$ cat config.mk
export PLATFORM = ihp-sg13g2
export DESIGN_NAME = stream_arb2
export DESIGN_NICKNAME = d
export VERILOG_FILES = /design/src/rtl/stream_arb2.sv
export SDC_FILE = /design/constraint.sdc
export NUM_CORES = 1
export LEC_CHECK = 0
export BUFFER_PORTS_ARGS = -buffer_cell sg13g2_buf_4
export CORE_MARGIN = 24
export CORE_UTILIZATION = 45
export DETAILED_ROUTE_END_ITERATION = 6
export PLACE_DENSITY = 0.8
export SYNTH_ARGS = -nofsm -noshare
export SYNTH_HDL_FRONTEND = slang
export SYNTH_SLANG_ARGS = --single-unit
$ cat constraint.sdc
create_clock -name clk -period 2.62 [get_ports clk]
set_input_delay 0.262 -clock clk [delete_from_list [all_inputs] [get_ports clk]]
set_output_delay 0.262 -clock clk [all_outputs]
set_load 0.03 [all_outputs]
$ cat src/rtl/stream_arb2.sv
// rtl/stream_arb2.sv - two-requester stream arbiter with burst cap and registered output
//
// Purpose: arbitrates two valid/ready requesters onto one registered output
// stage. The current owner keeps the output for up to MAX_BURST consecutive
// beats while the other side waits, or indefinitely while the other side is
// idle. Ties with no owner alternate, starting with requester 0 after reset.
//
// Ports:
//   clk, rst_n                      clock, asynchronous active-low reset
//   in0_data/in0_data2/in0_valid    requester 0 beat (16-bit unsigned, 13-bit signed)
//   in0_ready                       requester 0 beat accepted this cycle
//   in1_*                           same for requester 1
//   out_data/out_data2/out_valid    registered output beat
//   out_ready                       sink accepts the output beat
//   out_sel                         source index of the registered beat

module stream_arb2 #(
  parameter int MAX_BURST = 4
) (
  input  logic               clk,
  input  logic               rst_n,
  input  logic [15:0]        in0_data,
  input  logic signed [12:0] in0_data2,
  input  logic               in0_valid,
  output logic               in0_ready,
  input  logic [15:0]        in1_data,
  input  logic signed [12:0] in1_data2,
  input  logic               in1_valid,
  output logic               in1_ready,
  output logic [15:0]        out_data,
  output logic signed [12:0] out_data2,
  output logic               out_valid,
  input  logic               out_ready,
  output logic               out_sel
);

  typedef enum logic [1:0] {
    IDLE = 2'd0,
    OWN0 = 2'd1,
    OWN1 = 2'd2
  } owner_e;

  localparam logic [3:0] MAX_B = 4'(MAX_BURST);

  owner_e             owner_q, owner_d;
  logic [3:0]         burst_cnt_q, burst_cnt_d;
  logic               last_q, last_d;
  logic [15:0]        out_data_q, out_data_d;
  logic signed [12:0] out_data2_q, out_data2_d;
  logic               out_valid_q, out_valid_d;
  logic               out_sel_q, out_sel_d;

  logic   gnt;
  logic   g;
  logic   below_cap;
  logic   load;
  logic   xfer;
  owner_e g_owner;

  // Grant decision uses only registered state and the two valids, so the
  // ready path never depends on payload.
  always_comb begin
    gnt       = 1'b0;
    g         = 1'b0;
    below_cap = (burst_cnt_q < MAX_B);
    if (owner_q == OWN0 && in0_valid && (below_cap || !in1_valid)) begin
      gnt = 1'b1;
      g   = 1'b0;
    end else if (owner_q == OWN1 && in1_valid && (below_cap || !in0_valid)) begin
      gnt = 1'b1;
      g   = 1'b1;
    end else if (in0_valid && !in1_valid) begin
      gnt = 1'b1;
      g   = 1'b0;
    end else if (!in0_valid && in1_valid) begin
      gnt = 1'b1;
      g   = 1'b1;
    end else if (in0_valid && in1_valid) begin
      gnt = 1'b1;
      g   = !last_q;
    end
  end

  assign load    = !out_valid_q || out_ready;
  assign xfer    = gnt && load;
  assign g_owner = g ? OWN1 : OWN0;

  // rst_n gating keeps both readies low for the whole reset window even
  // though the cleared output register makes load = 1.
  assign in0_ready = rst_n && xfer && !g;
  assign in1_ready = rst_n && xfer && g;

  always_comb begin
    owner_d     = owner_q;
    burst_cnt_d = burst_cnt_q;
    last_d      = last_q;
    out_data_d  = out_data_q;
    out_data2_d = out_data2_q;
    out_valid_d = out_valid_q;
    out_sel_d   = out_sel_q;
    if (load) begin
      if (xfer) begin
        out_data_d  = g ? in1_data : in0_data;
        out_data2_d = g ? in1_data2 : in0_data2;
        out_sel_d   = g;
        out_valid_d = 1'b1;
        last_d      = g;
        owner_d     = g_owner;
        // Continuing owner counts up; a new owner, or the cap reached with
        // the other side idle, restarts the burst at 1.
        if (owner_q == g_owner && below_cap) begin
          burst_cnt_d = burst_cnt_q + 4'd1;
        end else begin
          burst_cnt_d = 4'd1;
        end
      end else begin
        // With load = 1 any valid produces a transfer, so this is the
        // no-request case: drop the output beat and release ownership.
        out_valid_d = 1'b0;
        owner_d     = IDLE;
        burst_cnt_d = 4'd0;
      end
    end
  end

  always_ff @(posedge clk or negedge rst_n) begin
    if (!rst_n) begin
      owner_q     <= IDLE;
      burst_cnt_q <= 4'd0;
      last_q      <= 1'b1;
      out_data_q  <= 16'd0;
      out_data2_q <= 13'sd0;
      out_valid_q <= 1'b0;
      out_sel_q   <= 1'b0;
    end else begin
      owner_q     <= owner_d;
      burst_cnt_q <= burst_cnt_d;
      last_q      <= last_d;
      out_data_q  <= out_data_d;
      out_data2_q <= out_data2_d;
      out_valid_q <= out_valid_d;
      out_sel_q   <= out_sel_d;
    end
  end

  assign out_data  = out_data_q;
  assign out_data2 = out_data2_q;
  assign out_valid = out_valid_q;
  assign out_sel   = out_sel_q;

endmodule

Word level (Yosys, flattened, before mapping)
Cells that the tools add are included.

cells by class
  $lt $le $gt $ge = 1
  muxes and demuxes = 17
  $add $sub $neg = 1
  reduce and logical (&&, ||, !) cells = 21
  eq/ne operators = 3

operators with widths
  kind                 number
  $mux 16              1
  $mux 13              1
  $logic_and 1x1->1    12
  $mux 1               11
  $mux 4               2
  $logic_not 1->1      5
  $add 4x1->4 const B  1
  $lt 4x3->1 const B   1
  $mux 2               2
  $logic_or 1x1->1     3
  $eq 2x1->1 const B   1
  $eq 2x2->1           1
  $eq 2x2->1 const B   1
  $reduce_and 2->1     1

storage, ports and cells
  logic and storage cells = 50
  input port bits = 63
  register bits = 38

Depth between registers and ports, before layout
Gate-level depths: netlist of run 1.

  depth after elaboration = 11
  mapped depth = 7
  mapped depth without buffers = 4

Worst setup path before layout of run 1
No wires, ideal clock.

  path kind = input port to output port
  from = input out_ready
  to = output in1_ready
  arrival = 913 ps
  stages = 5
  path buffers = 2
  slack = 1445 ps
  cell sequence = nand2b_1 > buf_2 > buf_1 > nand3_1 > a21oi_1

on the way
  word-level cells in the longest chain between the ends = 4

ends and longest elaborated chain
  element                          line  RTL
  start: declaration               33    input logic out_ready,
  $logic_or 1x1->1                 84    assign load = !out_valid_q || out_ready;
  $logic_and 1x1->1                85    assign xfer = gnt && load;
  $logic_and 1x1->1 (2 in series)  91    assign in1_ready = rst_n && xfer && g;
  end: declaration                 29    output logic in1_ready,

Every way passes these cells.

Worst setup path in the final report of run 1
  from = register owner_q[1]
  to = output in0_ready

on the way
  word-level cells in the longest chain between the ends = 8

ends and longest elaborated chain
  element                          line  RTL
  start: declaration               45    owner_e owner_q, owner_d;
  start signal: assignment         136   owner_q <= owner_d;
  $eq 2x2->1                       69    end else if (owner_q == OWN1 && in1_valid && (below_cap || !in0_valid)) begin
  $logic_and 1x1->1 (2 in series)  69
  $mux 1                           69
  $mux 1                           66    if (owner_q == OWN0 && in0_valid && (below_cap || !in1_valid)) begin
  $logic_and 1x1->1                85
  $logic_and 1x1->1                90    assign in0_ready = rst_n && xfer && !g;
  $logic_and 1x1->1 *              90
  end: declaration                 25    output logic in0_ready,

Mark *: on every way between the ends. The rest lies on a longest branch, timed or not.

==> reports/results.txt, run 1 <==
library cell with the largest summed area after synthesis - dfrbpq_1
weighted congestion reported at the end of routability-driven placement - 0.560
top-level I/O count - 96
area of combinational cells with multiple inputs - 1900 um2
Worst Reg-to-Reg Cells - 7
unique cell type count in the Yosys netlist - 22
largest net degree at the start of global routing - 9
max-capacitance violation count - 0
synthesis warning total - 1
Worst-Skew Late Latency - 0.22 ns
number of max-fanout violations in the final report - 0
number of register bits inferred by synthesis - 37
sort of element at the end of the critical path - output port
top cell type's share of synthesized area - 45.7%
fillers - 443
Routed WL - 10700 um
leakage power - 226 nW
core occupancy in the finished layout - 65.1%
netlist area before placement - 3970 um2
clock-pin slew reported for the worst setup and hold paths after clock tree synthesis - 0.04 ns
headroom to the max-slew limit - 91.3%
Port-buffer cells - 95
number of endpoints failing setup at the final stage - 0
average instance area after synthesis - 15.7 um2
antenna violations before repair - 0
Final Max Slew Viols - 0
share of total power in the clock network - 15.4%
crit share post-route - 56.6%
Setup Skew - 0.00557 ns
combinational share of power - 28.8%
maximum clock frequency - 674 MHz
RSZ-0062 raised after global routing - false
pre-CTS setup slack - 1.16 ns
H-tree depth reported by CTS - 3
power share of the sequential group - 55.9%
initial core utilization - 46.8%
relative area change from synthesis to final layout - 39.2%
critical path launch point type - flop
TritonCTS clock tree - done
Hold Path Stages - 3
ratio of cells with drive above 1 in the final layout - 28.4%
Resized cells post-CTS - 0
WP data arrival - 1.22 ns
combined global-route utilization of all metal layers - 7.31%
post-CTS setup-driven buffer insertion count - 0
Core Region - 8490 um2
post-route DRC violation count - 0
clock period minus final worst setup slack - 1.48 ns
worst hold-check path type - input port to flop
standard-cell rows - 24
width of the die - 142 um
net count after synthesis - 316
least setup slack across all paths after layout - 1.14 ns
Slew @ Worst Pin - 0.219 ns
via/cell ratio - 6.16
Net Switching - 0.000422 W
Mapped Cells - 253
clock sinks - 37
data required time of the worst path - 2.36 ns
sequential cell area fraction in the yosys report - 45.7%
grt total ovfl - 0
overall via count from detail_route - 2281
per-cell routed wire length - 28.8 um
Hold Violations, Final - 0
Post-DRT Antenna Nets - 0
number of global-route vias before repair - 2345
hold buffer count at cts - 0
first-pass GRT wire length - 15900 um
ratio of total power to cell area - 302 nW/um2
Clk Tree Root Cell - buf_4
type of the worst setup path - flop to output port
initial DRC count - 244
nets@finish - 432
number of buffers inserted during clock tree synthesis - 9
setup_tns - 0 ns
half-perimeter wire length after placement - 8830 um
Diodes inserted - 0
die outline height - 142 um
outcome - completed
total die area - 20100 um2
largest voltage drop on the vdd net - 3.58 mV
FF/Latch Area - 1810 um2
maximum clock path buffer count - 2
net switching fraction of the power - 25.2%
Max FO, Critical Path - 8
dominant cells by area after synthesis - dfrbpq_1, nand3b_1, a22oi_1
internal power of the cells - 0.00125 W
Detailed Routing Iterations Pass 1 - 7
well tap count - 0
==> power by group through the flow <==
stage	Sequential [W]	Clock (W)	Combinational, W
6_report	0.000933	0.000257	0.000480
5_1_grt	0.000943	0.000284	0.000517
4_1_cts	0.000934	0.000262	0.000482
3_5_place_dp	0.000941	0	0.000482
3_3_place_gp	0.000941	0	0.000474
2_1_floorplan	0.00101	0	0.000175
==> cells in the final DEF, fill, tap and decap left out, drive strengths merged <==
cell,n
a21oi,2
a22oi,30
nand2b,5
and2,32
inv,7
nand3,31
nand3b,30
a221oi,1
nand4,29
nor3,1
dfrbpq,37
a21o,3
buf,141
nand2,9
or2,1
nor2,1
nor2b,4
o21ai,6
==> worst max-delay path: stages (launching register included) <==
cell and delay [ns]:
dfrbpq_1 0.22, o21ai_1 0.10, a221oi_1 0.20, buf_1 0.21
nor2b_2 0.08, and2_1 0.09, buf_4 0.09
==> cell usage after synthesis, drive strengths merged <==
master  instances
inv             4
nand4          29
nand2b          5
nor2b           4
a21o            3
buf            27
or2             1
nor2            1
nand3b         30
and2           32
a21oi           2
nor3            1
dfrbpq         37
nand2           9
o21ai           6
a221oi          1
nand3          31
a22oi          30
==> cells by family (layout without fill, tap and decap cells) <==
| kind of cell | count (synthesis) | after routing | synth area share, % |
|---|---|---|---|
| buffers and inverters | 31 | 148 | 6.58 |
| flip-flops | 37 | 37 | 45.7 |
| AND/OR/NAND/NOR | 143 | 143 | 36.4 |
| AO/OA/AOI/OAI | 42 | 42 | 11.4 |
==> layout make-up <==
class	count	share of cell area (%)
clock buffers	9	2.36
clock inverters	3	0.296
inverters	4	0.394
multi-input cells	185	34.3
flip-flops and latches	37	32.8
repair buffers	132	29.8
==> path summary, 6_finish.rpt <==
check	start	end	slack (ns)
min reg2reg	out_sel	out_sel	0.30
min in group asynchronous	rst_n	out_data2[3]	0.24
min	in0_data[5]	out_data[5]	0.22
max	owner_q[1]	in0_ready	1.14
max in group asynchronous	rst_n	out_data2[2]	1.61
max reg2reg	out_valid	out_data[9]	1.31
==> through the flow <==
stage                     hold WS [ns]  area (um2)  instances  power (W)
final                            0.224        5520        370    0.00167
after detailed placement         0.289        5380        358    0.00142
after global placement           0.282        5380        358    0.00141
after floorplan                  0.281        3970        253    0.00119
after CTS                        0.211        5520        370    0.00168
after global routing             0.206        5520        370    0.00174
==> layer usage <==
layer   GRT usage (%)  vias up  wire [um]
Metal1              -     1197          -
Metal2           18.6     1001       5450
Metal3           11.4       79       4820
Metal4              0        4        295
Metal5              0        -         90
==> flip-flops by register name (all words and copies together) (netlist names) <==
name / flops
owner_q: 2
out_data2: 13
last_q: 1
burst_cnt_q: 3
out_sel: 1
out_data: 16
out_valid: 1
Power figures use the tool's default switching activity.
==> inputs of run 2 (changes only) <==
--- a/config.mk
+++ b/config.mk
@@ -9,7 +9,7 @@
 export CORE_MARGIN = 24
 export CORE_UTILIZATION = 45
 export DETAILED_ROUTE_END_ITERATION = 6
-export PLACE_DENSITY = 0.8
+export PLACE_DENSITY = 0.83
 export SYNTH_ARGS = -nofsm -noshare
 export SYNTH_HDL_FRONTEND = slang
 export SYNTH_SLANG_ARGS = --single-unit
==> constraint.sdc (replaced) <==
create_clock -name clk -period 1.35 [get_ports clk]
set_input_delay 0.135 -clock clk [delete_from_list [all_inputs] [get_ports clk]]
set_output_delay 0.135 -clock clk [all_outputs]
set_load 0.03 [all_outputs]
==> reports/results.txt, run 2 (synthesized netlist as in run 1, its figures left out) <==
crit share post-route - 94.5%
hold buffer count at cts - 0 (unchanged)
clock-pin slew reported for the worst setup and hold paths after clock tree synthesis - 0.05 ns (about the same)
Worst-Skew Late Latency - 0.23 ns (about the same)
initial DRC count - 226 (-7.4%)
width of the die - 142 um (unchanged)
nets@finish - 437 (+1.2%)
max-capacitance violation count - 0 (unchanged)
Hold Violations, Final - 0 (unchanged)
Port-buffer cells - 95 (unchanged)
clock sinks - 37 (unchanged)
Metal4 WL - 349 um (+18%)
type of the worst setup path - flop to output port
Metal2 Wirelength - 6090 um (+12%)
total power - 0.00329 W (+97%)
Diodes inserted - 0 (unchanged)
least setup slack across all paths after layout - 0.0747 ns (-1.06 ns)
die outline height - 142 um (unchanged)
leakage power - 220 nW (-2.6%)
net switching fraction of the power - 26.0% (+0.78 points)
internal power of the cells - 0.00243 W (+95%)
fillers - 450 (+1.6%)
origin of the worst min-delay path - in0_data[7]
combined global-route utilization of all metal layers - 7.87% (+0.56 points)
Setup crit start - owner_q[1]
TritonCTS clock tree - done
maximum clock frequency - 784 MHz
flip-flop count of the largest register, all copies and words added - 16 (unchanged)
largest voltage drop on the vdd net - 6.13 mV (+71%)
critical path launch point type - flop
maximum clock path buffer count - 2 (unchanged)
sort of element at the end of the critical path - output port
Metal3 Wirelength - 4990 um (+3.6%)
initial core utilization - 46.8% (unchanged)
total die area - 20100 um2 (unchanged)
area of combinational cells with multiple inputs - 1900 um2 (+0.38%)
largest net degree at the start of global routing - 9 (unchanged)
share of total power in the clock network - 15.9% (+0.5 points)
number of buffers inserted during clock tree synthesis - 9 (unchanged)
H-tree depth reported by CTS - 3 (unchanged)
first-pass GRT wire length - 17300 um (+8.6%)
Final Max Slew Viols - 0 (unchanged)
clock period minus final worst setup slack - 1.28 ns
ratio of cells with drive above 1 in the final layout - 30.9% (+2.6 points)
half-perimeter wire length after placement - 9360 um (+5.9%)
Detailed Routing Iterations Pass 1 - 4 (-3)
pre-CTS setup slack - 0.0565 ns (-1.10 ns)
grt total ovfl - 0 (unchanged)
relative area change from synthesis to final layout - 40.7%
Post-DRT Antenna Nets - 0 (unchanged)
well tap count - 0 (unchanged)
ratio of total power to cell area - 589 nW/um2 (+95%)
origin of the critical flop-to-flop path - owner_q[1]
RSZ-0062 raised after global routing - true
Slew @ Worst Pin - 0.232 ns (+0.0129 ns)
number of global-route vias before repair - 2470 (+5.3%)
post-route DRC violation count - 0 (unchanged)
most common cell after layout, fill and taps aside - buf_4
FF/Latch Area - 1810 um2 (unchanged)
power share of the sequential group - 55.1% (-0.8 points)
Net Switching - 0.000856 W (+100%)
commonest cells after routing, fill and taps aside - buf_4, dfrbpq_1, buf_1, and2_1, nand3_1
standard-cell rows - 24 (unchanged)
data required time of the worst path - 1.22 ns (-1.14 ns)
Setup Skew - 0.00457 ns (-0.000999 ns)
Core Region - 8490 um2 (unchanged)
Routed WL - 11400 um (+7.2%)
outcome - completed
per-cell routed wire length - 30.5 um (+5.8%)
via/cell ratio - 6.44 (+4.5%)
WP data arrival - 1.14 ns (-0.08 ns)
antenna violations before repair - 0 (unchanged)
combinational share of power - 29.0% (+0.2 points)
worst hold-check path type - input port to flop
Clk Tree Root Cell - buf_4
number of endpoints failing setup at the final stage - 0 (unchanged)
weighted congestion reported at the end of routability-driven placement - 0.538 (-3.9%)
top-level I/O count - 96 (unchanged)
Max FO, Critical Path - 8 (unchanged)
headroom to the max-slew limit - 90.8% (-0.51 points)
overall via count from detail_route - 2415 (+5.9%)
number of max-fanout violations in the final report - 0 (unchanged)
total instance count after detailed placement - 362 (+1.1%)
count of non-filler cells in the finished layout - 375 (+1.4%)
==> run 2: cell count changes in the layout (fill, tap and decap cells not counted) <==
| cell | before | now |
|---|---|---|
| nand2b_1 | 5 | 4 |
| buf_1 | 37 | 33 |
| buf_2 | 0 | 9 |
| nand2b_2 | 0 | 1 |
| and2_1 | 32 | 31 |
| and2_2 | 0 | 1 |
==> run 2: repair_timing <==
action                                  in CTS  in global routing
cloned                                       0                  0
pin swaps                                    1                  0
setup buffers                                1                  0
gates resized for setup                      1                  1
endpoints found under the setup margin       1                  2
==> run 2: area by class of cell <==
class	count	share of cell area (%)
sequential	37	32.5
multi-input combinational	185	34.1
clock buffer	9	2.34
clock inverter	3	0.292
inverter	4	0.390
timing repair buffer	137	30.4
==> run 2: path summary, 6_finish.rpt <==
| check | end | slack (ns) | cells after the start |
|---|---|---|---|
| worst min-delay path | out_data[7] | 0.09 | 3 |
| max in group asynchronous | out_data2[0] | 0.74 | 3 |
| min in group asynchronous | out_data2[12] | 0.10 | 1 |
| worst min register to register | out_sel | 0.30 | 2 |
| worst max-delay path | in1_ready | 0.07 | 5 |
| worst max register to register | out_data[15] | 0.14 | 6 |
==> run 2: metrics by stage <==
stage	hold WS, ns	util (%)	cell area (um2)	TNS [ns]
finish	0.0921	65.8	5580	0
global route	0.0768	65.8	5580	-0.0385
CTS	0.0852	65.7	5580	0
detailed placement	0.292	63.9	5420	0
global placement	0.285	63.9	5420	0
floorplan	0.232	-	3970	0
==> run 2: layer usage <==
metal   global-route usage [%]  up-vias  share of wire, %
Metal1                       -     1217                 -
Metal2                    20.3     1119                53
Metal3                    12.1       79                44
Metal4                       0        0               3.1
Metal5                       0        -                 0
==> run 2: worst max-delay path, cell delays in order (launching register included) <==
cell and delay [ns]:
dfrbpq_1 0.22, o21ai_1 0.15, nand2_1 0.23, nand2_1 0.11
a21oi_1 0.10, buf_4 0.11
==> run 2: power by group through the flow <==
stage / clock, W / sequential, W / combinational (W)
finish: 0.000523 / 0.00181 / 0.000954
global route: 0.000562 / 0.00183 / 0.00102
CTS: 0.000522 / 0.00181 / 0.000958
detailed placement: 0 / 0.00183 / 0.000954
global placement: 0 / 0.00182 / 0.000933
floorplan: 0 / 0.00197 / 0.000339
==> inputs of run 3 (changes only) <==
==> config.mk (replaced) <==
export PLATFORM = ihp-sg13g2
export DESIGN_NAME = stream_arb2
export DESIGN_NICKNAME = d
export VERILOG_FILES = /design/src/rtl/stream_arb2.sv
export SDC_FILE = /design/constraint.sdc
export NUM_CORES = 1
export LEC_CHECK = 0
export CORE_MARGIN = 24
export CORE_UTILIZATION = 45
export DETAILED_ROUTE_END_ITERATION = 6
export DONT_BUFFER_PORTS = 1
export PLACE_DENSITY = 0.7
export RECOVER_POWER = 50
export SYNTH_ARGS = -nofsm -noshare
export SYNTH_HDL_FRONTEND = slang
export SYNTH_SLANG_ARGS = --single-unit
==> reports/results.txt, run 3 (synthesized netlist as in run 1, its figures left out) <==
half-perimeter wire length after placement - 7880 um (-16%)
worst hold-check path type - input port to asynchronous set/reset pin
total instance count after detailed placement - 257 (-29%)
Slew @ Worst Pin - 0.192 ns (-0.0400 ns)
weighted congestion reported at the end of routability-driven placement - 0.563 (+4.6%)
antenna violations before repair - 0 (unchanged)
total power - 0.00296 W (-10%)
sort of element at the end of the critical path - output port
H-tree depth reported by CTS - 3 (unchanged)
clock period minus final worst setup slack - 1.27 ns (-0.00383 ns)
relative area change from synthesis to final layout - 5.39%
flip-flop count of the largest register, all copies and words added - 16 (unchanged)
combined global-route utilization of all metal layers - 6.97% (-0.90 points)
nets@finish - 334 (-24%)
overall via count from detail_route - 2014 (-17%)
data required time of the worst path - 1.22 ns (about the same)
Min Hold Slack - 0.00869 ns (-0.0834 ns)
number of global-route vias before repair - 2029 (-18%)
largest net degree at the start of global routing - 40 (+31)
worst-path cell with the longest stage delay - dfrbpq_1
number of max-fanout violations in the final report - 0 (unchanged)
headroom to the max-slew limit - 92.4% (+1.6 points)
per-cell routed wire length - 37.6 um (+23%)
WP data arrival - 1.14 ns (about the same)
via/cell ratio - 7.40 (+15%)
maximum clock frequency - 786 MHz (+0.30%)
TritonCTS clock tree - done
initial core utilization - 46.8% (unchanged)
Hold Violations, Final - 0 (unchanged)
pre-CTS setup slack - 0.107 ns (+0.0503 ns)
die outline height - 142 um (unchanged)
critical path launch point type - flop
standard-cell rows - 24 (unchanged)
Setup Skew - 0.00626 ns (+0.00169 ns)
Detailed Routing Iterations Pass 1 - 4 (unchanged)
clock-pin slew reported for the worst setup and hold paths after clock tree synthesis - 0.04 ns (about the same)
Clk Tree Root Cell - buf_4
outcome - completed
cell breakdown of the critical path - o21ai_1, a221oi_1, buf_2, nor2b_2, and2_2
Placed Instance Area - 3990 um2 (-26%)
Core Region - 8490 um2 (unchanged)
fillers - 512 (+14%)
number of endpoints failing setup at the final stage - 0 (unchanged)
width of the die - 142 um (unchanged)
clock sinks - 37 (unchanged)
Post-DRT Antenna Nets - 0 (unchanged)
number of buffers inserted during clock tree synthesis - 9 (unchanged)
Diodes inserted - 0 (unchanged)
max-capacitance violation count - 0 (unchanged)
largest voltage drop on the vdd net - 7.76 mV (+27%)
ratio of total power to cell area - 706 nW/um2 (+20%)
count of non-filler cells in the finished layout - 272 (-27%)
Port-buffer cells - 0 (-100%)
top-level I/O count - 96 (unchanged)
well tap count - 0 (unchanged)
grt total ovfl - 0 (unchanged)
ratio of cells with drive above 1 in the final layout - 6.99% (-24 points)
commonest cells after routing, fill and taps aside - dfrbpq_1, and2_1, nand3_1, nand3b_1, a22oi_1
leakage power - 285 nW (+30%)
initial DRC count - 204 (-9.7%)
area of all placed cells without fillers - 4180 um2 (-25%)
crit share post-route - 94.2% (-0.28 points)
post-route DRC violation count - 0 (unchanged)
total die area - 20100 um2 (unchanged)
Max FO, Critical Path - 5 (-3)
critical path's largest stage delay - 0.21 ns (-0.02 ns)
maximum clock path buffer count - 2 (unchanged)
most common cell after layout, fill and taps aside - dfrbpq_1
type of the worst setup path - flop to output port
Routed WL - 10200 um (-10%)
first-pass GRT wire length - 15000 um (-13%)
least setup slack across all paths after layout - 0.0785 ns (+0.00383 ns)
Final Max Slew Viols - 0 (unchanged)
Worst-Skew Late Latency - 0.23 ns (about the same)
[run 3: changes by cell type in the layout (fill, tap and decap cells not counted)]
cell,before,now
dlygate4sd3_1,0,2
buf_4,104,11
nand2b_2,1,0
buf_1,33,24
nand2b_1,4,5
buf_8,0,1
buf_2,9,5
[run 3: final timing paths]
path,slack (ns),cells past startpoint,start,endpoint
min in group clk,0.03,2,in0_data[8],out_data[8]
worst min-delay path,0.009,0,rst_n,out_data[11]
worst min register to register,0.32,2,burst_cnt_q[1],burst_cnt_q[1]
worst max register to register,0.10,6,burst_cnt_q[2],out_data2[0]
worst max-delay path,0.08,5,burst_cnt_q[2],in0_ready
max in group asynchronous,0.80,1,rst_n,out_data[15]
[run 3: through the flow]
step / TNS [ns] / utilization, %
final: 0 / 49.3
after global routing: -0.0698 / 49.3
after CTS: 0 / 48.7
after detailed placement: 0 / 47.0
after global placement: 0 / 47.0
after floorplan: 0 / -
[run 3: area by class of cell]
cell class | count | area, um2 | area share (%)
multi-input cells | 185 | 1900 | 45.4
flip-flops and latches | 37 | 1810 | 43.3
repair buffers | 34 | 305 | 7.29
clock buffers | 9 | 131 | 3.12
inverters | 4 | 21.8 | 0.520
clock inverters | 3 | 16.3 | 0.390
[run 3: what timing repair did]
action / CTS / global route
setup buffers: 0 / 1
hold buffers: 0 / 2
resized for setup: 0 / 2
endpoints found under the hold margin: 0 / 3
setup endpoints to repair: 0 / 7
[run 3: power breakdown]
part / switching (W) / internal, W
Combinational: 0.000229 / 0.000209
Clock: 0.000264 / 0.000251
Sequential: 0.000273 / 0.00173
[run 3: critical path, delay by kind of cell (launching register included)]
family	cells	cell delay, ns
buf+inv	1	0.12
flops	1	0.21
compound gates	2	0.33
simple gates	2	0.26
[run 3: per-layer routing]
layer / vias up / routed length [um] / track usage (%)
Metal5: - / 0 / 0
Metal4: 0 / 388 / 0
Metal3: 84 / 4760 / 11.4
Metal2: 930 / 5080 / 17.1
Metal1: 1000 / - / -
